`src/rtl/apb_pkg.sv`:
```
// Shared types and widths for the APB master bridge and its command FIFO.
package apb_pkg;

    localparam int unsigned APB_ADDR_W = 32;
    localparam int unsigned APB_DATA_W = 32;

    typedef enum logic [1:0] {
        IDLE   = 2'd0,
        SETUP  = 2'd1,
        ACCESS = 2'd2
    } apb_state_e;

    typedef struct packed {
        logic                  write;
        logic [APB_ADDR_W-1:0] addr;
        logic [APB_DATA_W-1:0] wdata;
    } apb_cmd_t;

endpackage

```
`src/rtl/apb_master_bridge_if.sv`:
```
// Requester command/response handshake plus APB bus signals of the bridge.
interface apb_master_bridge_if
    import apb_pkg::*;
#(
    parameter int unsigned ADDR_W = APB_ADDR_W,
    parameter int unsigned DATA_W = APB_DATA_W
) ();

    logic              cmd_valid;
    logic              cmd_ready;
    logic              cmd_write;
    logic [ADDR_W-1:0] cmd_addr;
    logic [DATA_W-1:0] cmd_wdata;

    logic              rsp_valid;
    logic              rsp_write;
    logic [DATA_W-1:0] rsp_rdata;

    logic [ADDR_W-1:0] apb_addr;
    logic [DATA_W-1:0] apb_wdata;
    logic              apb_write;
    logic              apb_sel;
    logic              apb_enable;
    logic [DATA_W-1:0] apb_rdata;

    // Bridge side: takes commands, drives the APB bus and responses.
    modport master (
        input  cmd_valid, cmd_write, cmd_addr, cmd_wdata, apb_rdata,
        output cmd_ready, rsp_valid, rsp_write, rsp_rdata,
        output apb_addr, apb_wdata, apb_write, apb_sel, apb_enable
    );

    // Environment side: requester plus APB responder.
    modport slave (
        output cmd_valid, cmd_write, cmd_addr, cmd_wdata, apb_rdata,
        input  cmd_ready, rsp_valid, rsp_write, rsp_rdata,
        input  apb_addr, apb_wdata, apb_write, apb_sel, apb_enable
    );

endinterface

```
`src/rtl/apb_cmd_fifo.sv`:
```
// Synchronous command FIFO; head is visible on dout_o without a pop.
module apb_cmd_fifo
    import apb_pkg::*;
#(
    parameter int unsigned DEPTH = 4
) (
    input  logic     clk_i,
    input  logic     rst_i,
    input  logic     push_i,
    input  logic     pop_i,
    input  apb_cmd_t din_i,
    output apb_cmd_t dout_o,
    output logic     full_o,
    output logic     empty_o
);

    localparam int unsigned PTR_W = (DEPTH > 1) ? $clog2(DEPTH) : 1;
    localparam int unsigned CNT_W = $clog2(DEPTH) + 1;

    apb_cmd_t         mem_q [DEPTH];
    logic [PTR_W-1:0] wr_ptr_q, rd_ptr_q;
    logic [CNT_W-1:0] count_q, count_d;
    logic             full_q, empty_q;
    logic             do_push, do_pop;

    // A full FIFO refuses a push even when a pop happens in the same cycle.
    assign do_push = push_i & ~full_q;
    assign do_pop  = pop_i & ~empty_q;

    always_comb begin
        count_d = count_q;
        case ({do_push, do_pop})
            2'b10:   count_d = count_q + CNT_W'(1);
            2'b01:   count_d = count_q - CNT_W'(1);
            default: count_d = count_q;
        endcase
    end

    // Pointers wrap naturally because DEPTH is a power of two.
    always_ff @(posedge clk_i) begin
        if (rst_i) begin
            wr_ptr_q <= '0;
            rd_ptr_q <= '0;
            count_q  <= '0;
            full_q   <= 1'b0;
            empty_q  <= 1'b1;
        end else begin
            if (do_push) wr_ptr_q <= wr_ptr_q + PTR_W'(1);
            if (do_pop)  rd_ptr_q <= rd_ptr_q + PTR_W'(1);
            count_q <= count_d;
            full_q  <= (count_d == CNT_W'(DEPTH));
            empty_q <= (count_d == '0);
        end
    end

    always_ff @(posedge clk_i) begin
        if (do_push) mem_q[wr_ptr_q] <= din_i;
    end

    assign dout_o  = mem_q[rd_ptr_q];
    assign full_o  = full_q;
    assign empty_o = empty_q;

endmodule

```
`src/rtl/apb_master_bridge.sv`:
```
// APB initiator: queues requester commands and runs each as one SETUP + one ACCESS cycle.
module apb_master_bridge
    import apb_pkg::*;
#(
    parameter int unsigned ADDR_W = APB_ADDR_W,
    parameter int unsigned DATA_W = APB_DATA_W,
    parameter int unsigned DEPTH  = 4
) (
    input  logic                clock,
    input  logic                reset,
    apb_master_bridge_if.master bus
);

    apb_cmd_t fifo_din, fifo_dout;
    logic     fifo_full, fifo_empty;
    logic     push, pop, start;

    apb_state_e        state_q, state_d;
    logic              sel_q, sel_d;
    logic              enable_q, enable_d;
    logic              write_q, write_d;
    logic [ADDR_W-1:0] addr_q, addr_d;
    logic [DATA_W-1:0] wdata_q, wdata_d;
    logic              rsp_valid_q, rsp_valid_d;
    logic              rsp_write_q, rsp_write_d;
    logic [DATA_W-1:0] rsp_rdata_q, rsp_rdata_d;

    // Held low during reset so nothing is accepted while state is being cleared.
    assign bus.cmd_ready = ~reset & ~fifo_full;
    assign push          = bus.cmd_valid & bus.cmd_ready;

    assign fifo_din = '{write: bus.cmd_write,
                        addr:  APB_ADDR_W'(bus.cmd_addr),
                        wdata: APB_DATA_W'(bus.cmd_wdata)};

    apb_cmd_fifo #(
        .DEPTH (DEPTH)
    ) u_fifo (
        .clk_i   (clock),
        .rst_i   (reset),
        .push_i  (push),
        .pop_i   (pop),
        .din_i   (fifo_din),
        .dout_o  (fifo_dout),
        .full_o  (fifo_full),
        .empty_o (fifo_empty)
    );

    always_comb begin
        state_d     = state_q;
        sel_d       = sel_q;
        enable_d    = enable_q;
        write_d     = write_q;
        addr_d      = addr_q;
        wdata_d     = wdata_q;
        rsp_valid_d = 1'b0;
        rsp_write_d = rsp_write_q;
        rsp_rdata_d = rsp_rdata_q;
        pop         = 1'b0;
        start       = 1'b0;

        case (state_q)
            IDLE: begin
                start = ~fifo_empty;
            end
            SETUP: begin
                enable_d = 1'b1;
                state_d  = ACCESS;
            end
            ACCESS: begin
                rsp_valid_d = 1'b1;
                rsp_write_d = write_q;
                rsp_rdata_d = write_q ? '0 : DATA_W'(bus.apb_rdata);
                start       = ~fifo_empty;
                if (fifo_empty) begin
                    sel_d    = 1'b0;
                    enable_d = 1'b0;
                    state_d  = IDLE;
                end
            end
            default: begin
                state_d = IDLE;
            end
        endcase

        // Launch the next transfer; sel stays high on a back-to-back launch.
        if (start) begin
            pop      = 1'b1;
            write_d  = fifo_dout.write;
            addr_d   = ADDR_W'(fifo_dout.addr);
            wdata_d  = DATA_W'(fifo_dout.wdata);
            sel_d    = 1'b1;
            enable_d = 1'b0;
            state_d  = SETUP;
        end
    end

    always_ff @(posedge clock) begin
        if (reset) begin
            state_q     <= IDLE;
            sel_q       <= 1'b0;
            enable_q    <= 1'b0;
            write_q     <= 1'b0;
            addr_q      <= '0;
            wdata_q     <= '0;
            rsp_valid_q <= 1'b0;
            rsp_write_q <= 1'b0;
            rsp_rdata_q <= '0;
        end else begin
            state_q     <= state_d;
            sel_q       <= sel_d;
            enable_q    <= enable_d;
            write_q     <= write_d;
            addr_q      <= addr_d;
            wdata_q     <= wdata_d;
            rsp_valid_q <= rsp_valid_d;
            rsp_write_q <= rsp_write_d;
            rsp_rdata_q <= rsp_rdata_d;
        end
    end

    assign bus.apb_sel    = sel_q;
    assign bus.apb_enable = enable_q;
    assign bus.apb_write  = write_q;
    assign bus.apb_addr   = addr_q;
    assign bus.apb_wdata  = wdata_q;
    assign bus.rsp_valid  = rsp_valid_q;
    assign bus.rsp_write  = rsp_write_q;
    assign bus.rsp_rdata  = rsp_rdata_q;

endmodule

```
`src/flat_wrapper.sv`:
```
// flat-port wrapper written by rule: the top's interface ports become plain ports
module apb_master_bridge_flat import apb_pkg::*;
#(
    parameter int unsigned ADDR_W = APB_ADDR_W,
    parameter int unsigned DATA_W = APB_DATA_W,
    parameter int unsigned DEPTH  = 4
)
  (clock, reset, bus_cmd_valid, bus_cmd_write, bus_cmd_addr, bus_cmd_wdata, bus_apb_rdata, bus_cmd_ready, bus_rsp_valid, bus_rsp_write, bus_rsp_rdata, bus_apb_addr, bus_apb_wdata, bus_apb_write, bus_apb_sel, bus_apb_enable);
  apb_master_bridge_if #(.ADDR_W(ADDR_W), .DATA_W(DATA_W)) bus_i ();
  input  logic clock;
  input  logic reset;
  input wire logic [$bits(bus_i.cmd_valid)-1:0] bus_cmd_valid;
  input wire logic [$bits(bus_i.cmd_write)-1:0] bus_cmd_write;
  input wire logic [$bits(bus_i.cmd_addr)-1:0] bus_cmd_addr;
  input wire logic [$bits(bus_i.cmd_wdata)-1:0] bus_cmd_wdata;
  input wire logic [$bits(bus_i.apb_rdata)-1:0] bus_apb_rdata;
  output wire logic [$bits(bus_i.cmd_ready)-1:0] bus_cmd_ready;
  output wire logic [$bits(bus_i.rsp_valid)-1:0] bus_rsp_valid;
  output wire logic [$bits(bus_i.rsp_write)-1:0] bus_rsp_write;
  output wire logic [$bits(bus_i.rsp_rdata)-1:0] bus_rsp_rdata;
  output wire logic [$bits(bus_i.apb_addr)-1:0] bus_apb_addr;
  output wire logic [$bits(bus_i.apb_wdata)-1:0] bus_apb_wdata;
  output wire logic [$bits(bus_i.apb_write)-1:0] bus_apb_write;
  output wire logic [$bits(bus_i.apb_sel)-1:0] bus_apb_sel;
  output wire logic [$bits(bus_i.apb_enable)-1:0] bus_apb_enable;
  assign bus_i.cmd_valid = bus_cmd_valid;
  assign bus_i.cmd_write = bus_cmd_write;
  assign bus_i.cmd_addr = bus_cmd_addr;
  assign bus_i.cmd_wdata = bus_cmd_wdata;
  assign bus_i.apb_rdata = bus_apb_rdata;
  assign bus_cmd_ready = bus_i.cmd_ready;
  assign bus_rsp_valid = bus_i.rsp_valid;
  assign bus_rsp_write = bus_i.rsp_write;
  assign bus_rsp_rdata = bus_i.rsp_rdata;
  assign bus_apb_addr = bus_i.apb_addr;
  assign bus_apb_wdata = bus_i.apb_wdata;
  assign bus_apb_write = bus_i.apb_write;
  assign bus_apb_sel = bus_i.apb_sel;
  assign bus_apb_enable = bus_i.apb_enable;
  apb_master_bridge #(.ADDR_W(ADDR_W), .DATA_W(DATA_W), .DEPTH(DEPTH)) u_core (.clock(clock), .reset(reset), .bus(bus_i));
endmodule
```
`config.mk`:
```
export PLATFORM = ihp-sg13g2
export DESIGN_NAME = apb_master_bridge_flat
export DESIGN_NICKNAME = d
export VERILOG_FILES = /design/src/rtl/apb_pkg.sv /design/src/rtl/apb_master_bridge_if.sv /design/src/rtl/apb_cmd_fifo.sv /design/src/rtl/apb_master_bridge.sv /design/src/flat_wrapper.sv
export SDC_FILE = /design/constraint.sdc
export NUM_CORES = 1
export LEC_CHECK = 0
export ABC_AREA = 1
export ABC_CLOCK_PERIOD_IN_PS = 2300
export BUFFER_PORTS_ARGS = -buffer_cell sg13g2_buf_2
export CAP_MARGIN = 5
export CELL_PAD_IN_SITES_DETAIL_PLACEMENT = 1
export CELL_PAD_IN_SITES_GLOBAL_PLACEMENT = 1
export CORE_MARGIN = 20
export CORE_UTILIZATION = 25
export DETAILED_ROUTE_END_ITERATION = 8
export PLACE_DENSITY = 0.47
export RECOVER_POWER = 25
export SETUP_SLACK_MARGIN = 0.05
export SLEW_MARGIN = 10
export SYNTH_ARGS = -nofsm -noshare
export SYNTH_HDL_FRONTEND = slang
export SYNTH_HIERARCHICAL = 1
export SYNTH_SLANG_ARGS = --single-unit
```
`constraint.sdc`:
```
create_clock -name clock -period 2.3 [get_ports clock]
set_input_delay 0.115 -clock clock [delete_from_list [all_inputs] [get_ports clock]]
set_output_delay 0.115 -clock clock [all_outputs]
set_load 0.02 [all_outputs]
```
==> impl_metrics.env, run 1 <==
export IMPL_diodes=0
export IMPL_syn_to_final_growth_pct=19.70
export IMPL_p_clk_share_pct=27.4
export IMPL_critPathMaxFanout=8
export IMPL_fp_coreArea_mm2=0.1249
export IMPL_dp_hpwl_um=56520
export IMPL_start_kind="input pin"
export IMPL_ios=202
export IMPL_wl_um=71510
export IMPL_start_util_pct=25.31
export IMPL_via_count=13510
export IMPL_avgSynthCellArea_um2=16.71
export IMPL_powerDensity_mw_per_mm2=539.6
export IMPL_ys_top_cells_by_area="dfrbpq_1, nand2_1, o21ai_1"
export IMPL_p_sw_share_pct=22.40
export IMPL_leakage_nw=5389
export IMPL_wire_per_inst_um=27.60
export IMPL_drive_gt1_share_pct=7.063
export IMPL_place_gp_congestion=0.4863
export IMPL_grt_usage_pct=5.923
export IMPL_cap_viol_max_count=0
export IMPL_fin_crit_ps=1837
export IMPL_final_util_pct=30.30
export IMPL_first_iter_violations=332
export IMPL_critical_path_class="input pin to register"
export IMPL_grt_pass1_vias=15170
export IMPL_clock_sinks=374
export IMPL_dr_pass1_iters=4
export IMPL_cts_max_path_buffers=3
export IMPL_stdcell_area_mm2=0.03783
export IMPL_fill_cells=9116
export IMPL_power_mw=20.41
export IMPL_synth_seq_cells=374
export IMPL_ant_nets=0
export IMPL_finalMaxSlewViolations=0
export IMPL_synth_seq_area_share_pct=57.97
export IMPL_grt_max_degree=9
export IMPL_synth_top_area_share_pct=57.97
export IMPL_slew_headroom_pct=84.22
export IMPL_drc_errors=0
export IMPL_fin_setup_tns_ps=0
export IMPL_post_cts_resize_count=0
export IMPL_fin_skew_ps=5.129
export IMPL_grt_pass1_wl_um=108100
export IMPL_p_sw_mw=4.573
export IMPL_multi_input_area_mm2=0.01036
export IMPL_clock_fmax_ghz=0.5445
export IMPL_grt_ovfl_total=0
export IMPL_layout_commonest_cell="nand2_1"
export IMPL_peakVddDrop_v=0.01111
export IMPL_crit_required_ps=2450
export IMPL_final_nets=2691
export IMPL_dieArea_mm2=0.1565
export IMPL_yosys_warnings=5
export IMPL_synthesis_area_mm2=0.03161
export IMPL_crit_path_end_kind="register"
export IMPL_die_w_um=395.6
export IMPL_port_buffers=201
export IMPL_clk_pin_slew_ps=30
export IMPL_drv_fanout=0
export IMPL_rows=93
export IMPL_seqPwrFrac_pct=57.5
export IMPL_tightest_slew_ps=395.8
export IMPL_taps=0
export IMPL_cp_arrival_ps=1990
export IMPL_hold_viol_final=0
export IMPL_yosysTopAreaCell="dfrbpq_1"
export IMPL_fin_crit_sh_pct=79.86
export IMPL_drt_vias_per_instance=5.214
export IMPL_ys_types=24
export IMPL_regArea_mm2=0.01832
export IMPL_rsz0062_at_grt="no"
export IMPL_cts_tree="done"
export IMPL_place_area_mm2=0.03541
export IMPL_die_h_um=395.6
export IMPL_intPower_mw=15.84
export IMPL_cts_root_buffer="buf_16"
export IMPL_outcome="complete, no violations"
export IMPL_antenna_found_initial=0
export IMPL_synth_cells=1891
export IMPL_clkLatencyLatePin_ps=290
export IMPL_final_cell_mix="nand2_1, dfrbpq_1, tiehi"
export IMPL_combPwrFrac_pct=15.0
export IMPL_cts_buffers=56
export IMPL_hold_class="input pin to register"
export IMPL_setup_viol=0
export IMPL_h_tree_depth=3
## through the flow
stage / hold slack [ps] / instances / setup slack, ps
2_1_floorplan: 170.9 / 2263 / 1093
3_3_place_gp: 277.4 / 2531 / 626.7
3_5_place_dp: 277.5 / 2531 / 559.7
4_1_cts: 0.6647 / 2591 / 526.6
5_1_grt: 5.253 / 2591 / 339.6
6_report: 67.97 / 2591 / 463.3
## logic make-up (layout without fill, tap and decap cells)
kind of cell,Yosys count,in the layout,share of synthesized area (%)
and+or+nand+nor,803,803,19.25
AOI/OAI and AO/OA,457,457,13.48
DFF,374,374,57.97
buffers and inverters,253,581,9.157
other,2,374,0.04593
xor gates and xnor gates,2,2,0.09186
## Yosys cell counts (all sizes together)
master / instances
a21oi: 131
a22oi: 65
and2: 1
buf: 138
dfrbpq: 374
inv: 115
nand2: 669
nand2b: 1
nand3: 73
nand4: 2
nor2: 15
nor2b: 35
nor3: 7
o21ai: 261
tiehi: 2
xnor2: 2
## per-layer routing
| metal | routed length [um] | track usage (%) | vias up | part of all wire, % |
|---|---|---|---|---|
| Metal1 | - | - | 7492 | - |
| Metal2 | 39000 | 14.25 | 5970 | 55 |
| Metal3 | 32140 | 9.842 | 45 | 45 |
| Metal4 | 366 | 0 | 2 | 0.51 |
| Metal5 | 0 | 0 | - | 0 |
## worst max-delay path, cell delays in order
cell           delay, ps
dlygate4sd3_1        360
buf_1                160
nor2_1               110
and2_1               110
nand2_2              100
nor2_2               110
nand2_1              270
buf_1                210
buf_1                160
buf_1                170
o21ai_1              110
## final timing paths
| kind | to | slack [ps] | startpoint | depth (start not counted) |
|---|---|---|---|---|
| max | u_core/u_fifo/mem_q[1][62] | 460 | reset | 11 |
| min | u_core/bus.rsp_rdata[30] | 70 | bus_apb_rdata[30] | 4 |
| max reg2reg | u_core/bus.apb_wdata[28] | 620 | u_core/u_fifo/empty_o | 7 |
| min reg2reg | u_core/bus.apb_wdata[2] | 280 | u_core/bus.apb_wdata[2] | 2 |
## final cells by class
class | instances | area share, %
clock buffer | 57 | 6.834
clock inverter | 1 | 0.01918
inverter | 115 | 1.683
multi-input combinational | 1262 | 27.39
sequential | 374 | 48.43
tie | 374 | 7.175
timing repair buffer | 408 | 8.470
## sequential cells by signal, summed over array words and instances, names as in the netlist, named ones only
signal,cells
u_core/u_fifo/mem_q,260
u_core/bus.apb_addr,32
u_core/bus.apb_wdata,32
u_core/bus.rsp_rdata,32
u_core/u_fifo/count_q,3
u_core/state_q,2
u_core/u_fifo/rd_ptr_q,2
u_core/u_fifo/wr_ptr_q,2
u_core/bus.apb_enable,1
u_core/bus.apb_sel,1
u_core/bus.apb_write,1
u_core/bus.rsp_valid,1
u_core/bus.rsp_write,1
u_core/u_fifo/empty_o,1
u_core/u_fifo/full_o,1
## power groups by stage
| stage | Sequential, mW | Clock [mW] | Combinational, mW |
|---|---|---|---|
| 3_3_place_gp | 11.8 | 0 | 3.18 |
| 5_1_grt | 11.9 | 6.01 | 3.57 |
| 2_1_floorplan | 11.8 | 0 | 1.96 |
| 3_5_place_dp | 11.8 | 0 | 3.24 |
| 6_report | 11.7 | 5.60 | 3.07 |
| 4_1_cts | 11.8 | 5.77 | 3.26 |
## what timing repair did
item / CTS / global route
endpoints found under the hold margin: 4 / 0
hold buffers: 2 / 0
setup buffers: 0 / 0
No activity file was read; power rests on OpenSTA's default activity.
==> inputs of run 2 (changes only) <==
ABC_AREA = 0   (was 1)
ABC_CLOCK_PERIOD_IN_PS = 1500   (was 2300)
clock period = 1.5 ns   (was 2.3 ns; I/O delays follow)
==> impl_metrics.env, run 2 <==
export IMPL_outcome="complete, no violations"
export IMPL_place_area_mm2=0.03470
export IMPL_intPower_mw=23.87
export IMPL_yosys_warnings=5
export IMPL_clk_pin_slew_ps=30
export IMPL_clock_fmax_ghz=0.7273
export IMPL_synth_seq_cells=374
export IMPL_dieArea_mm2=0.1522
export IMPL_taps=0
export IMPL_p_sw_mw=5.202
export IMPL_timing_final_ws_setup_ps=125.1
export IMPL_start_kind="register"
export IMPL_die_h_um=390.1
export IMPL_synth_flop_cell="dfrbpq_1"
export IMPL_r2r_end="u_core/bus.apb_wdata[12]"
export IMPL_diodes=0
export IMPL_wire_per_inst_um=32.70
export IMPL_drc_errors=0
export IMPL_ys_types=32
export IMPL_p_sw_share_pct=17.89
export IMPL_stdcell_area_mm2=0.03875
export IMPL_place_gp_congestion=0.5084
export IMPL_fp_coreArea_mm2=0.1204
export IMPL_crit_path_end_kind="register"
export IMPL_critPathMaxStageDelay_ps=320
export IMPL_syn_to_final_growth_pct=26.46
export IMPL_synth_seq_area_share_pct=59.79
export IMPL_peakVddDrop_v=0.01240
export IMPL_wl_um=62880
export IMPL_hold_class="input pin to register"
export IMPL_finalMaxSlewViolations=0
export IMPL_whs_ps=78.75
export IMPL_powerDensity_mw_per_mm2=750.4
export IMPL_drt_vias_per_instance=5.365
export IMPL_setup_viol=0
export IMPL_fin_crit_sh_pct=91.66
export IMPL_seqPwrFrac_pct=58.6
export IMPL_synth_cells=1144
export IMPL_final_cell_mix="dfrbpq_1, tiehi, mux2_1"
export IMPL_h_tree_depth=3
export IMPL_clock_sinks=374
export IMPL_drv_fanout=0
export IMPL_cp_arrival_ps=1530
export IMPL_fin_setup_tns_ps=0
export IMPL_power_mw=29.08
export IMPL_port_buffers=201
export IMPL_avgSynthCellArea_um2=26.79
export IMPL_slowest_stage="buf_1"
export IMPL_final_nets=2023
export IMPL_r2r_cells=5
export IMPL_dp_cells=1765
export IMPL_ios=202
export IMPL_combPwrFrac_pct=11.9
export IMPL_grt_ovfl_total=0
export IMPL_antenna_found_initial=1
export IMPL_grt_pass1_vias=12000
export IMPL_p_clk_share_pct=29.5
export IMPL_synth_top_area_share_pct=59.79
export IMPL_ant_nets=0
export IMPL_first_iter_violations=218
export IMPL_die_w_um=390.1
export IMPL_pre_cts_ws_ps=63.98
export IMPL_rsz0062_at_grt="yes"
export IMPL_cap_viol_max_count=0
export IMPL_cts_max_path_buffers=3
export IMPL_final_util_pct=32.20
export IMPL_yosysTopAreaCell="dfrbpq_1"
export IMPL_path_cells="buf_1 > buf_4 > mux4_1 > nand2_2 > a21oi_2"
export IMPL_dr_pass1_iters=4
export IMPL_via_count=10320
export IMPL_ys_top_cells_by_area="dfrbpq_1, mux2_1, mux4_1"
export IMPL_reg2reg_slack_ps=130
export IMPL_start_util_pct=25.46
export IMPL_cts_root_buffer="buf_16"
export IMPL_synthTopCellsByCount="dfrbpq_1, mux2_1, nand2_1, a21oi_1, mux4_1"
export IMPL_crit_required_ps=1660
export IMPL_synthesis_area_mm2=0.03064
export IMPL_dp_hpwl_um=47860
export IMPL_yosysMostFrequentCell="dfrbpq_1"
export IMPL_critical_path_class="register to register"
export IMPL_cts_tree="done"
export IMPL_fin_crit_ps=1375
export IMPL_layout_cells_non_filler=1923
export IMPL_largest_reg_flops=260
export IMPL_rows=91
export IMPL_grt_pass1_wl_um=94720
export IMPL_slew_headroom_pct=86.14
export IMPL_grt_max_degree=9
export IMPL_cts_buffers=56
export IMPL_crit_end="u_core/bus.apb_wdata[12]"
export IMPL_leakage_nw=5217
export IMPL_fin_skew_ps=3.624
export IMPL_hold_viol_final=0
export IMPL_tightest_slew_ps=347.6
export IMPL_grt_usage_pct=5.414
export IMPL_clkLatencyLatePin_ps=280
export IMPL_largest_register="u_core/u_fifo/mem_q"
export IMPL_critPathMaxFanout=8
export IMPL_drive_gt1_share_pct=15.18
## run 2: repair_timing
item | 4_1_cts | 5_1_grt
endpoints found under the setup margin | 0 | 115
hold buffers | 97 | 0
endpoints found under the hold margin | 292 | 0
resized for setup | 0 | 16
setup buffers | 0 | 3
## run 2: final cells by class
class | count | area [um^2]
multi-input combinational | 677 | 10540
sequential | 374 | 18320
timing repair buffer | 434 | 4540
clock buffer | 57 | 2586
inverter | 6 | 45.36
fill | 8106 | 81610
tie | 374 | 2714
clock inverter | 1 | 7.258
## run 2: cell families after synthesis
logic type | synth area share (%)
simple gates | 6.720
buf+inv | 5.749
xor+xnor | 0.2842
mux | 23.65
flops | 59.79
compound gates | 3.753
other cells | 0.04737
## run 2: worst min path at each step
| stage | end | slack [ps] | cells past startpoint | startpoint |
|---|---|---|---|---|
| after floorplan | u_core/bus.rsp_rdata[0] | 190 | 2 | bus_apb_rdata[0] |
| after global placement | u_core/bus.rsp_rdata[23] | 260 | 3 | bus_apb_rdata[23] |
| after detailed placement | u_core/bus.rsp_rdata[19] | 270 | 3 | bus_apb_rdata[19] |
| after CTS | u_core/u_fifo/count_q[1] | 20 | 3 | reset |
| after global routing | u_core/u_fifo/count_q[1] | 2 | 3 | reset |
| final | u_core/u_fifo/count_q[1] | 80 | 3 | reset |
## run 2: power by group through the flow
stage	clock (mW)	sequential, mW	combinational, mW
2_1_floorplan	0	17.1	2.55
3_3_place_gp	0	17.2	3.37
3_5_place_dp	0	17.2	3.41
4_1_cts	8.81	17.1	3.60
5_1_grt	9.16	17.2	3.84
6_report	8.57	17.0	3.46
## run 2: worst max-delay path: cells and delay by family (launching register included)
kind | cells | cell delay, ps
buffers and inverters | 2 | 610
muxes | 1 | 300
DFF | 1 | 240
and+or+nand+nor | 1 | 50
AOI/OAI and AO/OA | 1 | 50
## run 2: per-layer routing
| layer | part of all wire [%] | wire length, um | GRT usage, % | vias to the layer above |
|---|---|---|---|---|
| Metal5 | 0 | 0 | 0 | - |
| Metal4 | 0.081 | 51 | 0 | 0 |
| Metal3 | 47 | 29650 | 9.441 | 14 |
| Metal2 | 53 | 33170 | 12.48 | 4673 |
| Metal1 | - | - | - | 5630 |
==> inputs of run 3 (changes only) <==
RECOVER_POWER = default   (was 25)
==> impl_metrics.env, run 3 (synthesized netlist as in run 2, its figures left out) <==
export IMPL_reg2reg_slack_ps=170
export IMPL_combPwrFrac_pct=12.1
export IMPL_r2r_end="u_core/u_fifo/mem_q[0][12]"
export IMPL_p_clk_share_pct=29.4
export IMPL_rows=91
export IMPL_cts_root_buffer="buf_16"
export IMPL_clkLatencyLatePin_ps=280
export IMPL_wl_metal3_um=29690
export IMPL_grt_pass1_vias=12000
export IMPL_fin_skew_ps=3.564
export IMPL_syn_to_final_growth_pct=27.18
export IMPL_clock_fmax_ghz=0.7508
export IMPL_fin_setup_tns_ps=0
export IMPL_hold_depth=3
export IMPL_drc_errors=0
export IMPL_first_iter_violations=194
export IMPL_wire_per_inst_um=32.77
export IMPL_cp_arrival_ps=1500
export IMPL_cts_buffers=56
export IMPL_hold_path_startpoint="reset"
export IMPL_die_w_um=390.1
export IMPL_rsz0062_at_grt="yes"
export IMPL_critPathMaxFanout=7
export IMPL_final_nets=2023
export IMPL_slowest_stage="mux2_1"
export IMPL_taps=0
export IMPL_grt_ovfl_total=0
export IMPL_p_sw_mw=5.211
export IMPL_drt_vias_per_instance=5.364
export IMPL_crit_required_ps=1660
export IMPL_hold_viol_final=0
export IMPL_hold_class="input pin to register"
export IMPL_clock_sinks=374
export IMPL_critPathMaxStageDelay_ps=200
export IMPL_drive_gt1_share_pct=20.80
export IMPL_ios=202
export IMPL_setup_viol=0
export IMPL_intPower_mw=23.93
export IMPL_via_count=10320
export IMPL_seqPwrFrac_pct=58.5
export IMPL_diodes=0
export IMPL_peakVddDrop_v=0.01209
export IMPL_grt_max_degree=9
export IMPL_tightest_slew_ps=340.9
export IMPL_cts_max_path_buffers=3
export IMPL_dp_hpwl_um=47860
export IMPL_powerDensity_mw_per_mm2=747.9
export IMPL_metal2_length_um=33240
export IMPL_p_sw_share_pct=17.88
export IMPL_die_h_um=390.1
export IMPL_fin_crit_sh_pct=88.79
export IMPL_h_tree_depth=3
export IMPL_path_cells="nor2_1 > and2_1 > nand2b_2 > nor3_2 > buf_8 > buf_1 > mux2_1"
export IMPL_power_mw=29.15
export IMPL_critical_path_class="register to register"
export IMPL_place_gp_congestion=0.5084
export IMPL_fp_coreArea_mm2=0.1204
export IMPL_port_buffers=201
export IMPL_fin_crit_ps=1332
export IMPL_routed_wl_metal4_um=93
export IMPL_min_to="u_core/u_fifo/count_q[1]"
export IMPL_antenna_found_initial=1
export IMPL_r2r_cells=7
export IMPL_dr_pass1_iters=4
export IMPL_slew_headroom_pct=86.41
export IMPL_outcome="complete, no violations"
export IMPL_r2r_start="u_core/u_fifo/full_o"
export IMPL_final_util_pct=32.38
export IMPL_final_cell_mix="dfrbpq_1, tiehi, mux2_1"
export IMPL_finalMaxSlewViolations=0
export IMPL_cap_viol_max_count=0
export IMPL_leakage_nw=5215
export IMPL_wl_um=63030
export IMPL_grt_pass1_wl_um=94720
export IMPL_grt_usage_pct=5.414
export IMPL_start_kind="register"
export IMPL_start_util_pct=25.46
export IMPL_dieArea_mm2=0.1522
export IMPL_ant_nets=0
export IMPL_cts_tree="done"
export IMPL_largest_register="u_core/u_fifo/mem_q"
export IMPL_largest_reg_flops=260
export IMPL_drv_fanout=0
export IMPL_clk_pin_slew_ps=30
export IMPL_whs_ps=79.87
export IMPL_crit_path_end_kind="register"
==> run 3: how the worst max path moves through the flow <==
stage | depth (start not counted) | to | slack, ps | start
global placement | 8 | u_core/u_fifo/mem_q[0][36] | 100 | reset
global route | 7 | u_core/u_fifo/mem_q[0][12] | 30 | u_core/u_fifo/full_o
CTS | 8 | u_core/u_fifo/mem_q[3][64] | 80 | u_core/u_fifo/full_o
floorplan | 8 | u_core/u_fifo/mem_q[3][14] | 160 | u_core/u_fifo/full_o
finish | 7 | u_core/u_fifo/mem_q[0][12] | 170 | u_core/u_fifo/full_o
detailed placement | 8 | u_core/u_fifo/mem_q[0][36] | 60 | reset
==> run 3: power groups by stage <==
stage / combinational (mW) / clock [mW] / sequential, mW
final: 3.52 / 8.57 / 17.1
after CTS: 3.60 / 8.81 / 17.1
after floorplan: 2.55 / 0 / 17.1
after detailed placement: 3.41 / 0 / 17.2
after global routing: 3.90 / 9.16 / 17.2
after global placement: 3.37 / 0 / 17.2
==> run 3: layout make-up <==
class                      count  area [um^2]
timing repair buffer         434         4752
fill                        8073        81390
inverter                       6        45.36
clock buffer                  57         2586
sequential                   374        18320
tie                          374         2714
clock inverter                 1        7.258
multi-input combinational    677        10550
==> run 3: per-layer routing <==
metal	GRT usage [%]	share of wire, %	vias up
Metal1	-	-	5631
Metal2	12.48	53	4674
Metal3	9.441	47	10
Metal4	0	0.15	0
Metal5	0	0	-
==> run 3: per-stage QoR <==
stage / area, um^2 / worst slack [ps] / std cells
after detailed placement: 34700 / 63.98 / 1765
final: 38970 / 168.1 / 1923
after floorplan: 33340 / 159.9 / 1516
after global placement: 34700 / 100.5 / 1765
after global routing: 38970 / 29.21 / 1923
after CTS: 38870 / 78.94 / 1920
==> run 3: timing repair <==
| item | in CTS | in global routing |
|---|---|---|
| setup endpoints to repair | 0 | 115 |
| gates resized for setup | 0 | 16 |
| setup buffers | 0 | 3 |
| hold endpoints to repair | 292 | 0 |
| hold buffers | 97 | 0 |
==> run 3: worst max-delay path, delay by kind of cell (launching register included) <==
family        cells  cell delay (ps)
simple gates      4              500
buf+inv           2              330
mux               1              200
flops             1              180
